[src/rtl/dcache_pkg.sv]
// Shared types and address-slicing helpers for the direct-mapped data cache.
package dcache_pkg;

    localparam int ADDR_W_DEF = 32;
    localparam int DATA_W_DEF = 32;
    localparam int INDEX_LO   = 2;

    typedef enum logic [1:0] {
        IDLE    = 2'd0,
        RD_MISS = 2'd1,
        WR_THRU = 2'd2
    } state_t;

    function automatic int index_hi(input int index_bits);
        return index_bits + 1;
    endfunction

    function automatic int tag_lo(input int index_bits);
        return index_bits + 2;
    endfunction

    function automatic int tag_w(input int addr_w, input int index_bits);
        return addr_w - index_bits - 2;
    endfunction

endpackage

[src/rtl/dcache_array.sv]
// Line storage: valid bits (clearable), tags and data words (not reset).
module dcache_array
    import dcache_pkg::*;
#(
    parameter int INDEX_BITS = 5,
    parameter int TAG_W      = 25,
    parameter int DATA_W     = DATA_W_DEF
) (
    input  logic                  clk,
    input  logic                  clr,
    input  logic [INDEX_BITS-1:0] rd_index,
    output logic                  rd_valid,
    output logic [TAG_W-1:0]      rd_tag,
    output logic [DATA_W-1:0]     rd_data,
    input  logic                  we,
    input  logic [INDEX_BITS-1:0] wr_index,
    input  logic [TAG_W-1:0]      wr_tag,
    input  logic [DATA_W-1:0]     wr_data
);

    localparam int LINES = 1 << INDEX_BITS;

    logic [LINES-1:0]  valid;
    logic [TAG_W-1:0]  tag_mem  [LINES];
    logic [DATA_W-1:0] data_mem [LINES];

    assign rd_valid = valid[rd_index];
    assign rd_tag   = tag_mem[rd_index];
    assign rd_data  = data_mem[rd_index];

    // A write always leaves the line valid: it is either a refill or a hit update.
    always_ff @(posedge clk) begin
        if (clr) begin
            valid <= '0;
        end else if (we) begin
            valid[wr_index] <= 1'b1;
        end
    end

    always_ff @(posedge clk) begin
        if (we) begin
            tag_mem[wr_index]  <= wr_tag;
            data_mem[wr_index] <= wr_data;
        end
    end

endmodule

[src/rtl/dcache_dm.sv]
// Direct-mapped, write-through, no-write-allocate data cache with
// same-cycle read hits and saturating hit/miss counters.
module dcache_dm
    import dcache_pkg::*;
#(
    parameter int INDEX_BITS = 5,
    parameter int ADDR_W     = ADDR_W_DEF,
    parameter int DATA_W     = DATA_W_DEF,
    parameter int CNT_W      = 16
) (
    input  logic              clk,
    input  logic              rst,
    input  logic [ADDR_W-1:0] cpu_addr,
    input  logic [DATA_W-1:0] cpu_wdata,
    input  logic              cpu_read,
    input  logic              cpu_write,
    output logic [DATA_W-1:0] cpu_rdata,
    output logic              stall,
    output logic [ADDR_W-1:0] mem_addr,
    output logic [DATA_W-1:0] mem_wdata,
    output logic              mem_rd_req,
    output logic              mem_wr_req,
    input  logic [DATA_W-1:0] mem_rdata,
    input  logic              mem_ready,
    output logic [CNT_W-1:0]  hit_count,
    output logic [CNT_W-1:0]  miss_count
);

    localparam int TAG_W = tag_w(ADDR_W, INDEX_BITS);
    localparam int IHI   = index_hi(INDEX_BITS);
    localparam int TLO   = tag_lo(INDEX_BITS);

    // Handshake: mem_rd_req/mem_wr_req are held high for the whole request and
    // the transfer completes in the cycle mem_ready is sampled high (ready may
    // arrive in the first request cycle); cpu_read/cpu_write are levels that
    // the pipeline holds while stall is high.
    state_t state, state_nxt;
    logic   done;

    logic [INDEX_BITS-1:0] index;
    logic [TAG_W-1:0]      tag;
    logic [ADDR_W-1:0]     addr_aligned;
    logic                  line_valid;
    logic [TAG_W-1:0]      line_tag;
    logic [DATA_W-1:0]     line_data;
    logic                  hit;
    logic                  wr_req_now;
    logic                  rd_req_now;
    logic                  arr_we;
    logic [DATA_W-1:0]     arr_wdata;

    assign index        = cpu_addr[IHI:INDEX_LO];
    assign tag          = cpu_addr[ADDR_W-1:TLO];
    assign addr_aligned = cpu_addr & ~ADDR_W'(3);
    assign hit          = line_valid && (line_tag == tag);
    // done hides a store the pipeline is still holding in its release cycle.
    assign wr_req_now   = cpu_write && !done;
    assign rd_req_now   = cpu_read && !cpu_write;

    assign arr_we    = rst && (((state == RD_MISS) && mem_ready) ||
                               ((state == IDLE) && wr_req_now && hit));
    assign arr_wdata = (state == RD_MISS) ? mem_rdata : cpu_wdata;

    dcache_array #(
        .INDEX_BITS (INDEX_BITS),
        .TAG_W      (TAG_W),
        .DATA_W     (DATA_W)
    ) u_array (
        .clk      (clk),
        .clr      (!rst),
        .rd_index (index),
        .rd_valid (line_valid),
        .rd_tag   (line_tag),
        .rd_data  (line_data),
        .we       (arr_we),
        .wr_index (index),
        .wr_tag   (tag),
        .wr_data  (arr_wdata)
    );

    always_ff @(posedge clk) begin
        if (!rst) begin
            state <= IDLE;
            done  <= 1'b0;
        end else begin
            state <= state_nxt;
            done  <= (state == WR_THRU) && mem_ready;
        end
    end

    always_comb begin
        state_nxt = state;
        case (state)
            IDLE: begin
                if (wr_req_now) begin
                    state_nxt = WR_THRU;
                end else if (rd_req_now && !hit) begin
                    state_nxt = RD_MISS;
                end
            end
            RD_MISS, WR_THRU: begin
                if (mem_ready) begin
                    state_nxt = IDLE;
                end
            end
            default: state_nxt = IDLE;
        endcase
    end

    always_comb begin
        stall      = 1'b0;
        mem_rd_req = 1'b0;
        mem_wr_req = 1'b0;
        mem_addr   = '0;
        mem_wdata  = '0;
        cpu_rdata  = '0;
        if (rst) begin
            mem_addr  = addr_aligned;
            mem_wdata = cpu_wdata;
            cpu_rdata = line_data;
            case (state)
                IDLE:    stall = wr_req_now || (rd_req_now && !hit);
                RD_MISS: begin
                    stall      = 1'b1;
                    mem_rd_req = 1'b1;
                end
                WR_THRU: begin
                    stall      = 1'b1;
                    mem_wr_req = 1'b1;
                end
                default: stall = 1'b0;
            endcase
        end
    end

    // Only read lookups in IDLE are counted; the post-refill hit counts too.
    always_ff @(posedge clk) begin
        if (!rst) begin
            hit_count  <= '0;
            miss_count <= '0;
        end else if ((state == IDLE) && rd_req_now) begin
            if (hit) begin
                if (hit_count != '1) hit_count <= hit_count + CNT_W'(1);
            end else begin
                if (miss_count != '1) miss_count <= miss_count + CNT_W'(1);
            end
        end
    end

endmodule

[config.mk]
export PLATFORM = asap7
export DESIGN_NAME = dcache_dm
export DESIGN_NICKNAME = d
export VERILOG_FILES = /design/src/rtl/dcache_pkg.sv /design/src/rtl/dcache_array.sv /design/src/rtl/dcache_dm.sv
export SDC_FILE = /design/constraint.sdc
export NUM_CORES = 2
export LEC_CHECK = 0
export BUFFER_PORTS_ARGS = -buffer_cell BUFx4_ASAP7_75t_R
export CORE_UTILIZATION = 50
export CORNER = TC
export CTS_BUF_LIST = BUFx8_ASAP7_75t_R
export DETAILED_ROUTE_END_ITERATION = 12
export HOLD_SLACK_MARGIN = 15.0
export PLACE_DENSITY = 0.65
export SLEW_MARGIN = 20
export SYNTH_ARGS = -nofsm -noshare
export SYNTH_HDL_FRONTEND = slang
export SYNTH_SLANG_ARGS = --single-unit
[constraint.sdc]
# times in ps, capacitances in fF
create_clock -name clk -period 1499 [get_ports clk]
set_input_delay 299.8 -clock clk [delete_from_list [all_inputs] [get_ports clk]]
set_output_delay 299.8 -clock clk [all_outputs]
set_load 1 [all_outputs]
==> reports/metrics.yaml <==
route:
  wl_m3_um: 17900
  first_iter_violations: 2927
  vias_per_cell: 9.81
  ant_nets: 0
  drcViolationCount: 0
  wl_m4_um: 5400
  dr.pass1.iters: 5
  wl_m2_um: 12200
  wl_per_cell_um: 3.88
  vias: 92501
  wl_um: 36600
power:
  power.density_nw_per_um2: 2370
  vdd_ir_drop_max_uv: 965
  p_leak_nw: 1160
clock_network:
  post_cts.repair.setup_buffers: 0
  path_clk_slew_ps: 16
  cts_buffers: 219
  cts_root_buf: "BUFx8"
  cts_sinks: 1891
  htreeDepth: 4
  cts_tree: "done"
  post_cts_resized: 0
  clockBufferDepth: 3
  cts_hold_buf: 0
  clock_latency_ps: 122
sta:
  relSlewSlack_pct: -42.3
  fin_worst_skew_ps: 12.8
  timing.final.hold_violations: 0
  finalSetupTns_ps: 0
  fin_crit_sh_pct: 96.0
  period_minus_slack_ps: 1439
  worstMarginPinSlew_ps: 455
  finalMaxSlewViolations: 227
  fin_ws_ps: 60.1
  fmax_mhz: 695
  setup_violations: 0
  rsz0062_at_grt: "false"
layout:
  drive_gt1_share_pct: 21.1
  final_cells: 9432
  fin_nets: 8911
  antennaDiodeCount: 0
  final_core_util_pct: 51.5
  fill_cells: 11996
  area_growth_pct: 2.66
critical_path:
  cp.arrival_ps: 1139
  critical_path_class: "input port to output pin"
  crit_start: "cpu_addr[3]"
  r2r_slack_ps: 606
  crit_end: "stall"
  max_stage_delay_ps: 135
  worst_path_max_delay_cell: "INVx4"
  end_kind: "output pin"
  setup.worst_path.start_class: "input port"
  crit_path_frequent_cell: "OR4x1"
  crit_chain: "BUFx8 -> INVx4 -> AND4x1 -> BUFx3 -> AO32x1 -> OR4x1 -> NOR3x1 -> OR4x1 -> OR4x1 -> OR4x1 -> AO221x1 -> OA211x2 -> BUFx4"
  path_max_fanout: 124
  required_ps: 1199
  rr_startpoint: "u_array.tag_mem[31][3]"
  r2r-end: "u_array.tag_mem[29][6]"
  r2r_cells: 12
placement:
  gp_congestion: 0.586
  io_buffer_count: 227
  hpwl_um: 19300
  place_inst: 9045
  place_worst_setup_slack_ps: 131
floorplan:
  ios: 232
  die_h_um: 51.8
  dieWidth_um: 51.8
  num_rows: 184
  die_area_um2: 2690
  core_um2: 2470
  start_util_pct: 50.2
status:
  status: "finished with violations"
  violations: "slew limit"
synthesis:
  ys_ff_latch: 1891
  netlist.area_leader.share_pct: 44.4
  yosysWarnings: 1
  yosysUniqueCellTypes: 40
  async_flop_share_pct: 0
  synth_area_leaders: "DFFHQNx1 44%, AOI22x1 12%, AO32x1 8.4%"
  synth_area_per_cell_um2: 0.136
  synth_area_leader_cell: "DFFHQNx1"
  synth_ff_type: "DFFHQNx1"
  synthCells: 9151
  syn_area_um2: 1240
  ys_seq_area_share_pct: 44.4
grt:
  grt_max_degree: 161
  overflow: 0
  grt_pass1_wl_um: 50800
  track_usage_pct: 15.7
  grt_pass1_vias: 77324
flow_run:
  drv_cap: 0
min_path:
  hp-class: "flop to flop"
-- kinds of logic after synthesis --
group                     Yosys count  synth area share, %
and+or+nand+nor                  1575                 11.4
other                               1              0.00352
AOI/OAI and AO/OA                3292                 32.7
xor gates and xnor gates            3               0.0387
buffers and inverters            2389                 11.4
DFF                              1891                 44.4
-- per-stage QoR --
step                area, um^2  hold slack, ps  power (mW)
floorplan                 1240            50.8        1.84
global placement          1220            52.0        1.88
detailed placement        1220            52.4        1.88
CTS                       1270            52.5        3.01
global route              1270            53.1        3.07
finish                    1270            52.2        3.02
-- placed cells by master, fill, tap and decap left out, types with 12 or more instances in the layout --
master,instances
AND2x2,164
AND3x1,121
AND4x1,31
AO21x1,243
AO32x1,899
AOI21x1,35
AOI221x1,32
AOI22x1,1059
BUFx3,170
BUFx4,225
BUFx6f,30
BUFx8,279
DFFHQNx1,1891
INVx1,1464
INVx2,12
NAND2x1,853
NOR2x1,218
NOR3x1,15
OA211x2,652
OA21x2,308
OAI21x1,52
OR3x1,23
OR4x1,90
OR5x1,37
-- layer usage --
layer  vias up  track usage, %  part of all wire, %
M7           -               0               0.0082
M6           2               0                0.044
M5          17            2.76                  2.7
M4         914            4.58                   15
M3        8126            32.7                   49
M2       51485            36.5                   33
M1       31957               -                    -
-- synthesized netlist by cell type (90+ instances only) --
cell type     n
INVx1      1386
AND2x2      164
AO32x1      899
NOR2x1      218
BUFx3       129
DFFHQNx1   1891
BUFx2       775
OR4x1        90
NAND2x1     853
OA21x2      308
OA211x2     652
AND3x1      121
AO21x1      243
AOI22x1    1059
-- layout make-up --
cell class / instances / area [um^2] / share of cell area, %
sequential: 1891 / 551 / 43.3
multi-input combinational: 4870 / 549 / 43.1
inverter: 1388 / 60.8 / 4.77
clock buffer: 278 / 48.6 / 3.82
timing repair buffer: 438 / 45.6 / 3.57
tap: 461 / 13.4 / 1.05
clock inverter: 104 / 5.60 / 0.439
tie: 2 / 0.0875 / 0.00686
-- report_power, final --
| group | switching (mW) | internal (mW) | leakage, nW |
|---|---|---|---|
| Clock | 0.539 | 0.638 | 70.5 |
| Combinational | 0.144 | 0.111 | 682 |
| Sequential | 0.0250 | 1.56 | 408 |
-- worst max-delay path: cells and delay by family --
family,cells,cell delay [ps]
compound gates,3,112
buf+inv,4,263
simple gates,6,348
-- registers in the layout, summed over array words and instances, names as in the netlist --
register,cells
u_array.valid,32
u_array.tag_mem,800
u_array.data_mem,1024
hit_count,16
miss_count,16
state,2
done,1
-- how the worst min path moves through the flow --
stage | from | end | depth (start not counted)
6_report | u_array.data_mem[4][14] | u_array.data_mem[4][14] | 1
2_1_floorplan | u_array.valid[0] | u_array.valid[0] | 1
5_1_grt | u_array.data_mem[0][31] | u_array.data_mem[0][31] | 1
3_5_place_dp | u_array.data_mem[4][25] | u_array.data_mem[4][25] | 1
4_1_cts | u_array.data_mem[4][25] | u_array.data_mem[4][25] | 1
3_3_place_gp | u_array.data_mem[24][31] | u_array.data_mem[24][31] | 1
No activity file was read; power rests on OpenSTA's default activity.
